$ cat src/rtl/oursring_req_rr_arbiter.sv
// Ring request arbiter: round-robin AR and AW arbitration with grant lock,
// plus a W ordering queue that follows the order of AW grants.
module oursring_req_rr_arbiter_ch #(
    parameter int N  = 3,
    parameter int IW = $clog2(N)
) (
    input  logic          clk,
    input  logic          rst,
    input  logic          block,
    input  logic [N-1:0]  req_valid,
    output logic [N-1:0]  req_ready,
    output logic          out_valid,
    input  logic          out_ready,
    output logic [N-1:0]  sel,
    output logic          hs,
    output logic [IW-1:0] hs_idx
);
    localparam logic [N-1:0] ONE = 1;

    logic [IW-1:0] ptr, lock_idx, pick, idx;
    logic          lock, pick_ok, act;
    int            cand;

    always_comb begin
        pick_ok = 1'b0;
        pick    = '0;
        cand    = 0;
        for (int off = 0; off < N; off++) begin
            cand = int'(ptr) + off;
            if (cand >= N) cand = cand - N;
            if (!pick_ok && req_valid[IW'(cand)]) begin
                pick_ok = 1'b1;
                pick    = IW'(cand);
            end
        end
        // A stalled grant keeps its port regardless of newer requests
        idx       = lock ? lock_idx : pick;
        act       = !rst && !block && (lock || pick_ok);
        out_valid = act && req_valid[idx];
        sel       = act ? (ONE << idx) : '0;
        req_ready = (act && out_ready) ? (ONE << idx) : '0;
        hs        = out_valid && out_ready;
        hs_idx    = idx;
    end

    always_ff @(posedge clk) begin
        if (rst) begin
            ptr      <= '0;
            lock     <= 1'b0;
            lock_idx <= '0;
        end else if (hs) begin
            ptr  <= (idx == IW'(N - 1)) ? '0 : idx + 1'b1;
            lock <= 1'b0;
        end else if (out_valid) begin
            lock     <= 1'b1;
            lock_idx <= idx;
        end
    end
endmodule

module oursring_req_rr_arbiter #(
    parameter int N_IN_PORT = 3,
    parameter int WQ_DEPTH  = 4
) (
    input  logic                 clk,
    input  logic                 rst,
    input  logic [N_IN_PORT-1:0] i_arvalid,
    output logic [N_IN_PORT-1:0] i_arready,
    output logic                 o_arvalid,
    input  logic                 o_arready,
    output logic [N_IN_PORT-1:0] o_ar_sel,
    input  logic [N_IN_PORT-1:0] i_awvalid,
    output logic [N_IN_PORT-1:0] i_awready,
    output logic                 o_awvalid,
    input  logic                 o_awready,
    output logic [N_IN_PORT-1:0] o_aw_sel,
    input  logic [N_IN_PORT-1:0] i_wvalid,
    input  logic [N_IN_PORT-1:0] i_wlast,
    output logic [N_IN_PORT-1:0] i_wready,
    output logic                 o_wvalid,
    input  logic                 o_wready,
    output logic [N_IN_PORT-1:0] o_w_sel
);
    localparam int IW = $clog2(N_IN_PORT);
    localparam int QW = $clog2(WQ_DEPTH);
    localparam logic [N_IN_PORT-1:0] ONE = 1;

    logic          ar_hs, aw_hs, full, w_act, pop;
    logic [IW-1:0] ar_idx, aw_idx, head;
    logic [IW-1:0] wq [WQ_DEPTH];
    logic [QW-1:0] wr_ptr, rd_ptr;
    logic [QW:0]   count;

    oursring_req_rr_arbiter_ch #(.N(N_IN_PORT), .IW(IW)) u_ar (
        .clk(clk), .rst(rst), .block(1'b0),
        .req_valid(i_arvalid), .req_ready(i_arready),
        .out_valid(o_arvalid), .out_ready(o_arready), .sel(o_ar_sel),
        .hs(ar_hs), .hs_idx(ar_idx)
    );

    // AW is held off while the order queue is full so no grant is lost
    oursring_req_rr_arbiter_ch #(.N(N_IN_PORT), .IW(IW)) u_aw (
        .clk(clk), .rst(rst), .block(full),
        .req_valid(i_awvalid), .req_ready(i_awready),
        .out_valid(o_awvalid), .out_ready(o_awready), .sel(o_aw_sel),
        .hs(aw_hs), .hs_idx(aw_idx)
    );

    assign full     = (count == (QW + 1)'(WQ_DEPTH));
    assign head     = wq[rd_ptr];
    assign w_act    = !rst && (count != '0);
    assign o_wvalid = w_act && i_wvalid[head];
    assign o_w_sel  = w_act ? (ONE << head) : '0;
    assign i_wready = (w_act && o_wready) ? (ONE << head) : '0;
    assign pop      = o_wvalid && o_wready && i_wlast[head];

    always_ff @(posedge clk) begin
        if (aw_hs) wq[wr_ptr] <= aw_idx;
    end

    always_ff @(posedge clk) begin
        if (rst) begin
            wr_ptr <= '0;
            rd_ptr <= '0;
            count  <= '0;
        end else begin
            if (aw_hs) wr_ptr <= wr_ptr + 1'b1;
            if (pop)   rd_ptr <= rd_ptr + 1'b1;
            case ({aw_hs, pop})
                2'b10:   count <= count + 1'b1;
                2'b01:   count <= count - 1'b1;
                default: count <= count;
            endcase
        end
    end

`ifndef SYNTHESIS
    always @(posedge clk) begin
        if (!rst) begin
            assert ($onehot0(i_arready));
            assert ($onehot0(i_awready));
            assert ($onehot0(i_wready));
            assert (count <= (QW + 1)'(WQ_DEPTH));
        end
    end
`endif
endmodule

$ cat config.mk
export PLATFORM = ihp-sg13g2
export DESIGN_NAME = oursring_req_rr_arbiter
export DESIGN_NICKNAME = d
export VERILOG_FILES = /design/src/rtl/oursring_req_rr_arbiter.sv
export SDC_FILE = /design/constraint.sdc
export NUM_CORES = 1
export LEC_CHECK = 0
export ABC_AREA = 1
export BUFFER_PORTS_ARGS = -buffer_cell sg13g2_buf_2
export CAP_MARGIN = 20
export CORE_MARGIN = 35
export CORE_UTILIZATION = 40
export CTS_BUF_LIST = sg13g2_buf_2 sg13g2_buf_4 sg13g2_buf_8
export DETAILED_ROUTE_END_ITERATION = 6
export SLEW_MARGIN = 40
export SYNTH_ARGS = -nofsm -noshare
export SYNTH_HDL_FRONTEND = slang
export SYNTH_HIERARCHICAL = 1
export SYNTH_SLANG_ARGS = --single-unit
$ cat constraint.sdc
create_clock -name clk -period 2.9 [get_ports clk]
set_input_delay 0.29 -clock clk [delete_from_list [all_inputs] [get_ports clk]]
set_output_delay 0.29 -clock clk [all_outputs]
set_load 0.005 [all_outputs]
### Word level (Yosys, flattened, before mapping)

Memory sizes are Yosys's and may differ from the RTL's. A register that Yosys moved wholly into a read port is not among the register bits.
Index checks and enable logic that the tools add are counted.

* register bits: 17
* bits in writable memories: 8
* bits of input ports: 17
* output and inout port bits: 21
* logic and storage cells: 142
* memories kept: 1

Memories
* wq: words 4, width 2, read ports 1, clocked after Yosys merged registers in 1, wr ports 1, line 90 `logic [IW-1:0] wq [WQ_DEPTH];`

* add/sub/neg operators: 16
* order comparisons: 15
* equality and inequality tests: 5
* shift-type cells: 3
* muxes and demuxes: 59
* bitwise gates (word level): 2
* reduce and logical (&&, ||, !) cells: 32

Operators by type and width (count)
* $mux W2: 18
* $lt A2 B4 Y1 const B: 6
* $mux W1: 24
* $bmux W1 S2: 10
* $logic_and A1 B1 Y1: 18
* $mux W3: 6
* $ge A3 B2 Y1 const B: 4
* $lt A2 B3 Y1 const B: 3
* $shl A1 B2 Y3 const A: 3
* $add A2 B1 Y2 const B: 4
* $sub A2 B1 Y2 const B: 4
* $add A2 B1 Y3 const B: 2
* $add A2 B2 Y3 const B: 2
* $eq A2 B2 Y1 const B: 3
* $logic_not A1 Y1: 6
* $pmux W3 S2: 1
* $ge A2 B2 Y1 const B: 2
* $reduce_and A2 Y1: 2
* $reduce_or A2 Y1: 2
* $sub A2 B2 Y2 const B: 2
* $add A3 B1 Y3 const B: 1
* $eq A3 B3 Y1 const B: 1
* $reduce_bool A3 Y1: 1
* $sub A3 B1 Y3 const B: 1
* 4 further kinds: 6

### Depth between registers and ports, before layout

Gate-level depths: netlist of run 1.

* depth after elaboration: 19
* mapped depth: 19
* mapped depth without buffers: 18

### By module

The synthesis of run 1 kept the hierarchy.

By module, submodules not included
* oursring_req_rr_arbiter: instances 1, cells each 135, area each 1825.3 µm², sequential area each 832.8 µm²
* oursring_req_rr_arbiter_ch (u_ar): instances 1, cells each 96, area each 992.5 µm², sequential area each 244.9 µm²
* oursring_req_rr_arbiter_ch (u_aw): instances 1, cells each 89, area each 956.2 µm², sequential area each 244.9 µm²

### Worst setup path before layout of run 1

No wires, ideal clock.

* path kind: input-to-reg
* start point: input i_awvalid[2]
* end point: memory wq[3][0] in the netlist's numbering
* library setup time: 0.123 ns
* arrival time: 1.552 ns
* required time: 2.777 ns
* path slack: 1.225 ns
* cell stages on the path: 16
* path buffers: 1
* path through: o21ai_1 -> nand3_1 -> nor2_2 -> nand3_1 -> nand2_2 -> nand2_2 -> nor2_2 -> nand3_1 -> nand3_1 -> buf_4 -> nand2_2 -> inv_1 -> nand2_1 -> nor2_1 -> nor2_1 -> a21oi_1

* longest elaborated chain between the ends: 17
* elaborated cells on any way between the ends: 28
* classes of those cells: mux: 20; reduce/logical: 8

Ends and longest elaborated chain
* from (decl): line 72 `input logic [N_IN_PORT-1:0] i_awvalid,`
* $bmux W1 S2: line 31 `if (!pick_ok && req_valid[IW'(cand)]) begin`
* $mux W1 (not written as such) (2 in series): line 31
* $mux W1: line 31
* $logic_not A1 Y1: line 31
* $logic_and A1 B1 Y1: line 31
* $mux W1: line 31
* $logic_not A1 Y1: line 31
* $logic_and A1 B1 Y1: line 31
* [2 not listed]
* $bmux W1 S2: line 39 `out_valid = act && req_valid[idx];`
* $mux W1 (not written as such): line 39
* $logic_and A1 B1 Y1 *: line 39
* net o_awvalid: line 74 `output logic o_awvalid,`
* $logic_and A1 B1 Y1 *: line 42 `hs = out_valid && out_ready;`
* net aw_hs: line 88 `logic ar_hs, aw_hs, full, w_act, pop;`
* $mux W1 *: line 118 `if (aw_hs) wq[wr_ptr] <= aw_idx;`
* $mux W1 (not written as such) *: line 118
* to (decl): line 90

Mark *: on every way through the listed nets, which the timed path passes. The rest lies on a longest branch. The select of a mux whose other input is x is not followed.

### Worst setup path in the final report of run 1

* start point: register u_aw.ptr[1]
* end point: register count[2]

* longest elaborated chain between the ends: 19
* elaborated cells on any way between the ends: 41
* classes of those cells: add/sub: 5; order compare: 3; eq/ne: 2; mux: 22; reduce/logical: 9

Ends and longest elaborated chain
* from (decl): line 20 `logic [IW-1:0] ptr, lock_idx, pick, idx;`
* from (signal assigned): line 52 `ptr <= (idx == IW'(N - 1)) ? '0 : idx + 1'b1;`
* branches (longest 15 deep; another with $add A2 B1 Y3)
* $logic_and A1 B1 Y1 *: line 39
* $logic_and A1 B1 Y1 *: line 42
* net aw_hs: line 88
* $eq A2 B1 Y1 or $eq A2 B2 Y1 (tied branches): line 129 `case ({aw_hs, pop})`
* $pmux W3 S2 or $reduce_bool A2 Y1 (tied branches)
* to (signal assigned): line 130 `2'b10: count <= count + 1'b1;`
* to (signal assigned): line 131 `2'b01: count <= count - 1'b1;`
* to (signal assigned): line 132 `default: count <= count;`
* to (decl): line 92 `logic [QW:0] count;`

Mark *: on every way through the listed nets, which the timed path passes. The select of a mux whose other input is x is not followed.
A chain may end at the register's enable or synchronous reset.

==> results of run 1 <==
cells in the final DEF (no fill, tap or decap), types with 8 or more instances in the layout:
cell type,count
nand2_1,69
a21oi_1,10
nand3_1,40
nor2b_1,15
dfrbpq_1,27
nor2_2,9
buf_2,37
o21ai_1,8
nor2_1,41
tiehi,27
inv_1,39
nand2_2,16
nor3_1,11
logic make-up (layout without fill, tap and decap cells):
family / Yosys count / count (layout) / synth area share
buffers and inverters: 44 / 87 / 0.0712
other: 4 / 28 / 0.00769
and+or+nand+nor: 220 / 220 / 0.500
DFF: 27 / 27 / 0.350
xor gates and xnor gates: 5 / 5 / 0.0192
AOI/OAI and AO/OA: 20 / 20 / 0.0510
how the worst max path moves through the flow:
stage / start / end / slack, ps / depth (start not counted)
final: u_aw/ptr[1] / count[2] / 890 / 16
after global routing: u_aw/ptr[1] / count[2] / 660 / 15
after CTS: u_aw/ptr[1] / count[2] / 900 / 15
after detailed placement: i_awvalid[2] / count[2] / 870 / 16
after global placement: i_awvalid[2] / count[2] / 930 / 16
after floorplan: i_awvalid[2] / wq[3][0] / 1220 / 16
cell usage after synthesis (all sizes together):
master | count | area share
nand2 | 85 | 0.18
nor2 | 50 | 0.10
inv | 42 | 0.063
nand3 | 40 | 0.096
dfrbpq | 27 | 0.35
nor2b | 20 | 0.053
nor3 | 13 | 0.035
a21oi | 12 | 0.032
o21ai | 8 | 0.019
nand2b | 5 | 0.013
and2 | 3 | 0.0072
nand4 | 3 | 0.0087
tiehi | 3 | 0.0058
xnor2 | 3 | 0.012
buf | 2 | 0.0077
xor2 | 2 | 0.0077
and3 | 1 | 0.0034
tielo | 1 | 0.0019
state kept, by name (all words and copies together) (netlist names), named ones only:
signal,cells
u_aw/ptr,2
u_aw/lock_idx,2
u_aw/lock,1
u_ar/lock,1
u_ar/ptr,2
u_ar/lock_idx,2
count,3
rd_ptr,2
wr_ptr,2
wq,8
area by class of cell:
type,count,area [sq um]
fillers,567,4450
multi-input cells,245,2150
flip-flops and latches,27,1320
repair buffers,39,350
inverters,42,240
tie cells,28,203
clock buffers,5,72.6
clock inverters,1,5.44
per-stage QoR:
step           hold WS, ps  area [sq um]
6_report               297          4350
5_1_grt                312          4350
4_1_cts                303          4350
3_5_place_dp           287          4270
3_3_place_gp           282          4270
2_1_floorplan          268          3950
critical path, cell delays in order, from the launching register on:
cell	delay, ps
dfrbpq_1	230
xnor2_1	150
nand2_1	70
nand3_1	90
nor2_2	90
nand3_1	110
nand2_1	70
nand2_2	100
nand3_1	80
nand3_1	290
nand2_2	90
inv_1	140
inv_1	80
nand3_1	120
nand3_1	70
nand2_1	50
nor2b_1	60
per-layer routing:
| layer | vias to the layer above | share of wire |
|---|---|---|
| Metal1 | 1134 | - |
| Metal2 | 874 | 0.59 |
| Metal3 | 20 | 0.40 |
| Metal4 | 0 | 0.0067 |
| Metal5 | - | 0 |
power groups by stage:
stage | registers [mW] | logic (mW) | clock network (mW)
after global placement | 0.644 | 0.564 | 0
final | 0.635 | 0.570 | 0.145
after CTS | 0.636 | 0.572 | 0.151
after floorplan | 0.632 | 0.427 | 0
after global routing | 0.639 | 0.647 | 0.164
after detailed placement | 0.644 | 0.569 | 0
==> impl_metrics.env, run 1 <==
export IMPL_wl_metal3_um=3010
export IMPL_drive_above_1_share=0.209
export IMPL_outcome="complete, no violations"
export IMPL_power_density_nw_per_um2=311
export IMPL_rr_worst_depth=16
export IMPL_fmaxAchievable_mhz=498
export IMPL_avgSynthCellArea_sq_um=11.8
export IMPL_irDropWorstVdd_mv=3.34
export IMPL_worstSetupStartpointType="flip-flop"
export IMPL_period_needed_ps=2010
export IMPL_gr_usage_metal2=0.0959
export IMPL_setup_ws_ps=891
export IMPL_final_util=0.494
export IMPL_clkTransAtPathRegs_ps=50
export IMPL_worst_setup_path_type="flip-flop to flip-flop"
export IMPL_initial_core_util=0.429
export IMPL_arrival_ps=2080
export IMPL_p_sw_frac=0.348
export IMPL_finalSetupViolCount=0
export IMPL_grt_max_degree=9
export IMPL_drv_fanout=0
export IMPL_grtUsagemetal3=0.0549
export IMPL_holdPathEnd="wq[2][0]"
export IMPL_cts_root_buf="buf_4"
export IMPL_r2r_end="count[2]"
export IMPL_hpwl_um=6380
export IMPL_worstPathMaxFanout=8
export IMPL_slew_headroom=0.871
export IMPL_grt_pass1_wl_um=12200
export IMPL_p_int_uw=880
export IMPL_tns_ps=0
export IMPL_die_w_um=167
export IMPL_ctsResizeCount=0
export IMPL_metal2Wirelength_um=4440
export IMPL_crit_required_ps=2970
export IMPL_vias=2028
export IMPL_synth_seq_area_share=0.350
export IMPL_wl_metal4_um=50
export IMPL_synth_seq_cells=27
export IMPL_viasPerCell=5.24
export IMPL_pwr_share_comb=0.422
export IMPL_p_switching_uw=470
export IMPL_final_cells=387
export IMPL_use_metal4=0
export IMPL_cts_buffers=5
export IMPL_yosys_warnings=5
export IMPL_top_usage_layer="Metal2"
export IMPL_p_total_mw=1.35
export IMPL_first_pass_iters=4
export IMPL_dp_cells=381
export IMPL_rows=24
export IMPL_r2r_start="u_aw/ptr[1]"
export IMPL_worstHoldStart="wq[2][0]"
export IMPL_grt_usage=0.0367
export IMPL_dp_slack_ps=871
export IMPL_coreArea_sq_um=8800
export IMPL_drc=0
export IMPL_maxCapViolations=0
export IMPL_p_leak_nw=287
export IMPL_pin_count=38
export IMPL_antenna_found_initial=0
export IMPL_grt_overflow=0
export IMPL_syn_inst=320
export IMPL_synth_cell_types=26
export IMPL_syn_to_final_growth_pct=15.2
export IMPL_wl_per_cell_um=19.4
export IMPL_clkPwrFrac=0.107
export IMPL_hold_path_class="flip-flop to flip-flop"
export IMPL_cts_setup_buffers=0
export IMPL_portBuffers=37
export IMPL_postCtsHoldBufs=0
export IMPL_place_gp_congestion=0.508
export IMPL_pwr_share_seq=0.470
export IMPL_worst_pin_slew_ps=324
export IMPL_cts_buffer_depth=2
export IMPL_wl_um=7510
export IMPL_crit_path_end_kind="flip-flop"
export IMPL_finalCritPeriodShare=0.693
export IMPL_hold_viol=0
export IMPL_finish_net_count=405
export IMPL_clk_latency_ps=200
export IMPL_drv_slew=0
export IMPL_reg2reg_slack_ps=890
export IMPL_htree_levels=2
export IMPL_cts_tree="done"
export IMPL_drt_iter0_markers=127
export IMPL_holdPathStages=2
export IMPL_grt_pass1_vias=2105
export IMPL_synth_cell_area_sq_um=3770
export IMPL_skew_ps=4.72
export IMPL_tapCellCount=0
export IMPL_drtAntennaViolNets=0
export IMPL_rsz0062_at_grt="no"
export IMPL_die_area_sq_um=27900
export IMPL_cts_sinks=27
export IMPL_die_height_um=167
export IMPL_diodes=0
No activity file was read; power rests on OpenSTA's default activity.
==> run 2, diff against run 1 <==
Clock period 2.9 ns to 2.1 ns, I/O delays scaled along.
==> run 2 against run 1 <==
Against the previous run:
- global-route usage is 0.21 points lower
- clock power is 34% higher
- combinational power rose by 38%
- flip-flop and latch count unchanged
- largest cell class unchanged
- first-iteration DRC count fell by 35%
- power is 38% higher
- routed wire length is 3.4% lower
- worst setup slack worse by 690 ps
- clock-buffer cell count is the same
==> impl_metrics.env, run 2 (synthesis gave the netlist of run 1 again) <==
export IMPL_outcome="complete, no violations"
export IMPL_dp_slack_ps=235
export IMPL_clk_latency_ps=190
export IMPL_wl_um=7250
export IMPL_placed_cell_area_sq_um=4280
export IMPL_postCtsHoldBufs=0
export IMPL_layout_common_cells="nand2_1 (69), nand3_1 (40), nor2_1 (40)"
export IMPL_regMostFlops="wq"
export IMPL_top_regs="wq: 8 flops, count: 3 flops"
export IMPL_p_total_mw=1.86
export IMPL_finalSetupViolCount=0
export IMPL_cpPeakStageDelay_ps=230
export IMPL_cts_buffers=5
export IMPL_period_needed_ps=1900
export IMPL_ctsResizeCount=0
export IMPL_finish_net_count=406
export IMPL_arrival_ps=1960
export IMPL_first_pass_iters=4
export IMPL_reg2reg_slack_ps=200
export IMPL_slew_headroom=0.882
export IMPL_clkTransAtPathRegs_ps=50
export IMPL_cts_setup_buffers=0
export IMPL_dp_cells=382
export IMPL_path_cells="xnor2_1 > nand2_1 > nand3_1 > nor2_2 > nand3_1 > nand2_2 > nand2_2 > nor2_2 > nand3_1 > nand3_1 > nand2_2 > inv_1 > nand2_1 > inv_1 > nand2_1 > o21ai_1"
export IMPL_worst_path_buf_inv=2
export IMPL_drv_fanout=0
export IMPL_cts_tree="done"
export IMPL_p_leak_nw=290
export IMPL_cts_buffer_depth=2
export IMPL_power_density_nw_per_um2=426
export IMPL_pwr_share_seq=0.473
export IMPL_cts_root_buf="buf_4"
export IMPL_htree_levels=2
export IMPL_irDropWorstVdd_mv=5.79
export IMPL_die_w_um=167
export IMPL_rr_worst_depth=16
export IMPL_pwr_share_comb=0.422
export IMPL_die_height_um=167
export IMPL_finalCritPeriodShare=0.904
export IMPL_worstPathMaxFanout=8
export IMPL_fmaxAchievable_mhz=527
export IMPL_hold_path_class="input pin to flip-flop"
export IMPL_final_cells=388
export IMPL_setup_ws_ps=202
export IMPL_diodes=0
export IMPL_grt_overflow=0
export IMPL_p_sw_frac=0.344
export IMPL_place_gp_congestion=0.509
export IMPL_cpMostUsedCell="nand3_1"
export IMPL_p_switching_uw=639
export IMPL_p_int_mw=1.22
export IMPL_drive_above_1_share=0.211
export IMPL_drc=0
export IMPL_r2r_start="u_aw/ptr[1]"
export IMPL_pin_count=38
export IMPL_wl_per_cell_um=18.7
export IMPL_grt_pass1_vias=2015
export IMPL_worstHoldStart="o_arready"
export IMPL_worst_pin_slew_ps=297
export IMPL_design_area_sq_um=4360
export IMPL_antenna_found_initial=0
export IMPL_rsz0062_at_grt="no"
export IMPL_maxCapViolations=0
export IMPL_grt_pass1_wl_um=11500
export IMPL_critPathLaunch="u_aw/ptr[1]"
export IMPL_seq_area_sq_um=1320
export IMPL_holdPathStages=4
export IMPL_die_area_sq_um=27900
export IMPL_syn_to_final_growth_pct=15.5
export IMPL_skew_ps=2.56
export IMPL_drtAntennaViolNets=0
export IMPL_vias=1991
export IMPL_clkPwrFrac=0.105
export IMPL_cts_sinks=27
export IMPL_worstSetupStartpointType="flip-flop"
export IMPL_fillCellCount=562
export IMPL_worst_setup_path_type="flip-flop to flip-flop"
export IMPL_worst_path_max_delay_cell="dfrbpq_1"
export IMPL_coreArea_sq_um=8800
export IMPL_mostFrequentLayoutCell="nand2_1"
export IMPL_drv_slew=0
export IMPL_grt_max_degree=9
export IMPL_path_delay_family="simple AND/OR/NAND/NOR gates"
export IMPL_multi_input_area_sq_um=2160
export IMPL_worstSetupPathDepth=16
export IMPL_rows=24
export IMPL_hold_viol=0
export IMPL_grt_usage=0.0345
export IMPL_portBuffers=37
export IMPL_hpwl_um=6150
export IMPL_initial_core_util=0.429
export IMPL_tapCellCount=0
export IMPL_tns_ps=0
export IMPL_crit_path_end_kind="flip-flop"
export IMPL_drt_iter0_markers=83
export IMPL_largest_reg_flops=8
export IMPL_viasPerCell=5.13
export IMPL_crit_required_ps=2170
-- run 2: metrics by stage --
stage | utilization | hold WS (ps)
after global placement | 0.486 | 282
after CTS | 0.495 | 271
after detailed placement | 0.486 | 286
after global routing | 0.495 | 289
after floorplan | - | 266
final | 0.495 | 278
-- run 2: final timing paths --
| kind | endpoint |
|---|---|
| worst max register to register | wq[1][1] |
| worst max-delay path | wq[1][1] |
| worst min-delay path | u_ar/lock_idx[1] |
| worst min register to register | wq[0][1] |
-- run 2: layer usage --
| metal | vias to the layer above | wire [um] | share of wire | GRT usage |
|---|---|---|---|---|
| Metal5 | - | 0 | 0 | 0 |
| Metal4 | 0 | 124 | 0.017 | 0 |
| Metal3 | 24 | 2850 | 0.39 | 0.0512 |
| Metal2 | 834 | 4270 | 0.59 | 0.0910 |
| Metal1 | 1133 | - | - | - |
-- run 2: area by class of cell --
cell class / instances / share of cell area
clock buffers: 5 / 0.0167
clock inverters: 1 / 0.00125
inverters: 42 / 0.0550
multi-input cells: 245 / 0.495
flip-flops and latches: 27 / 0.303
tie cells: 28 / 0.0466
repair buffers: 40 / 0.0820
-- run 2: worst reg2reg max path, stage by stage, from the launching register on --
cell and delay [ps]:
dfrbpq_1 230, xnor2_1 160, nand2_1 70, nand3_1 90, nor2_2 100, nand3_1 100, nand2_2 60, nand2_2 90
nor2_2 100, nand3_1 80, nand3_1 70, nand2_2 70, inv_1 130, nand2_1 120, inv_1 80, nand2_1 110
o21ai_1 100
-- run 2: power groups by stage --
stage	Clock [mW]	Combinational [mW]	Sequential (mW)
2_1_floorplan	0	0.589	0.873
3_3_place_gp	0	0.779	0.889
3_5_place_dp	0	0.785	0.890
4_1_cts	0.201	0.789	0.880
5_1_grt	0.217	0.883	0.888
6_report	0.195	0.784	0.879
==> run 3, diff against run 2 <==
Clock period 2.1 ns to 1.8 ns, I/O delays scaled along.
==> run 3 against run 2 <==
Against the previous run:
- routed wire length increased by 6.3%
- maximum frequency increased by 11%
- combinational power increased by 39%
- sequential share of layout area decreased by 1.6 points
- design area increased by 6.1%
- power increased by 26%
- worst setup slack got worse by 120 ps
- clock skew increased by 2.3 ps
- utilization increased by 3.0 points
- first-iteration DRC count increased by 63%
- critical endpoint is now wq[2][1]
- largest power group is now combinational logic
==> impl_metrics.env, run 3 (synthesis gave the netlist of run 1 again) <==
export IMPL_worst_pin_slew_ps=303
export IMPL_regMostFlops="wq"
export IMPL_dp_slack_ps=6.49
export IMPL_period_needed_ps=1720
export IMPL_dp_cells=385
export IMPL_finalCritPeriodShare=0.954
export IMPL_final_util=0.526
export IMPL_drive_above_1_share=0.253
export IMPL_portBuffers=37
export IMPL_grt_overflow=0
export IMPL_p_total_mw=2.34
export IMPL_top_regs="wq: 8 flops, count: 3 flops"
export IMPL_place_gp_congestion=0.508
export IMPL_fillCellCount=560
export IMPL_grt_usage=0.0354
export IMPL_design_area_sq_um=4620
export IMPL_worst_setup_path_type="flip-flop to flip-flop"
export IMPL_crit_path_end_kind="flip-flop"
export IMPL_cts_root_buf="buf_4"
export IMPL_holdPathEnd="u_aw/ptr[0]"
export IMPL_cts_buffers=5
export IMPL_cts_tree="done"
export IMPL_antenna_found_initial=0
export IMPL_outcome="complete, no violations"
export IMPL_cpMostUsedCell="nand3_1"
export IMPL_finish_net_count=429
export IMPL_mostFrequentLayoutCell="nand2_1"
export IMPL_whs_ps=243
export IMPL_hold_viol=0
export IMPL_drtAntennaViolNets=0
export IMPL_slew_headroom=0.879
export IMPL_r2r_end="wq[2][1]"
export IMPL_worstHoldStart="o_awready"
export IMPL_drv_fanout=0
export IMPL_irDropWorstVdd_mv=5.03
export IMPL_placed_cell_area_sq_um=4300
export IMPL_rows=24
export IMPL_hpwl_um=6220
export IMPL_worst_path_max_delay_cell="dfrbpq_2"
export IMPL_setup_ws_ps=82.9
export IMPL_fmaxAchievable_mhz=582
export IMPL_cts_sinks=27
export IMPL_die_w_um=167
export IMPL_power_density_nw_per_um2=505
export IMPL_drc=0
export IMPL_htree_levels=2
export IMPL_drv_slew=0
export IMPL_vias=2103
export IMPL_layout_common_cells="nand2_1 (63), nand3_1 (40), buf_2 (39)"
export IMPL_wl_per_cell_um=18.7
export IMPL_r2r_start="u_aw/ptr[1]"
export IMPL_syn_to_final_growth_pct=22.5
export IMPL_worstSetupStartpointType="flip-flop"
export IMPL_crit_required_ps=1860
export IMPL_path_cells="xnor2_1 > nand2_2 > nand3_1 > nor2_2 > nand3_1 > nand2_1 > nand2_2 > nor2b_2 > nand3_1 > nand3_1 > nand2_2 > inv_4 > buf_8 > nand3_1 > o21ai_1"
export IMPL_first_pass_iters=4
export IMPL_viasPerCell=5.12
export IMPL_worstPathMaxFanout=5
export IMPL_skew_ps=4.90
export IMPL_cts_buffer_depth=2
export IMPL_tapCellCount=0
export IMPL_finalSetupViolCount=0
export IMPL_clkTransAtPathRegs_ps=50
export IMPL_rr_worst_depth=15
export IMPL_coreArea_sq_um=8800
export IMPL_hold_path_class="input pin to flip-flop"
export IMPL_drt_iter0_markers=135
export IMPL_holdPathStages=4
export IMPL_clk_latency_ps=200
export IMPL_initial_core_util=0.429
export IMPL_grt_pass1_vias=2023
export IMPL_reg2reg_slack_ps=80
export IMPL_grt_max_degree=9
export IMPL_final_cells=411
export IMPL_diodes=0
export IMPL_wl_um=7700
export IMPL_grt_pass1_wl_um=11600
export IMPL_pin_count=38
export IMPL_p_leak_nw=273
export IMPL_maxCapViolations=0
export IMPL_die_area_sq_um=27900
export IMPL_die_height_um=167
export IMPL_rsz0062_at_grt="yes"
export IMPL_cpPeakStageDelay_ps=220
export IMPL_largest_reg_flops=8
export IMPL_arrival_ps=1780
export IMPL_tns_ps=0
-- run 3: changes by cell type in the layout (fill, tap and decap cells not counted), moves of 4 or more --
cell,delta
nand2_1,-6
nand2_2,+6
dfrbpq_2,+4
buf_1,+19
dfrbpq_1,-4
-- run 3: how the worst max path moves through the flow --
stage | from | end | cells past startpoint
after floorplan | u_aw/ptr[1] | wq[3][0] | 17
after global placement | i_awvalid[2] | wq[2][1] | 15
after detailed placement | u_aw/ptr[1] | wq[2][1] | 14
after CTS | u_aw/ptr[1] | wq[1][1] | 15
after global routing | u_aw/ptr[1] | wq[2][1] | 15
final | u_aw/ptr[1] | wq[2][1] | 15
-- run 3: metal layers --
layer	wire length [um]	part of all wire	track usage
Metal2	4590	0.60	0.0926
Metal4	127	0.016	0
Metal5	0	0	0
Metal3	2980	0.39	0.0532
-- run 3: cell type report --
class / instances / area [sq um] / area share
Timing Repair Buffer: 63 / 561 / 0.121
Multi-Input combinational cell: 245 / 2200 / 0.477
Sequential cell: 27 / 1330 / 0.288
Clock buffer: 5 / 72.6 / 0.0157
Inverter: 42 / 247 / 0.0534
Clock inverter: 1 / 5.44 / 0.00118
Tie cell: 28 / 203 / 0.0440
-- run 3: worst max-delay path, delay by kind of cell, from the launching register on --
| family | cells | cell delay (ps) |
|---|---|---|
| AO/OA/AOI/OAI | 1 | 120 |
| buffers and inverters | 2 | 130 |
| XOR/XNOR | 1 | 140 |
| flip-flops | 1 | 220 |
| AND/OR/NAND/NOR | 11 | 980 |
-- run 3: power by group --
| part | switching [mW] | internal, mW |
|---|---|---|
| clock network | 0.120 | 0.104 |
| registers | 0.0571 | 0.969 |
| logic | 0.616 | 0.469 |
-- run 3: repair_timing --
| item | 4_1_cts | 5_1_grt |
|---|---|---|
| setup buffers | 1 | 19 |
| pin swaps | 2 | 19 |
| resized for setup | 2 | 23 |
| endpoints found under the setup margin | 9 | 17 |
| hold buffers | 0 | 0 |
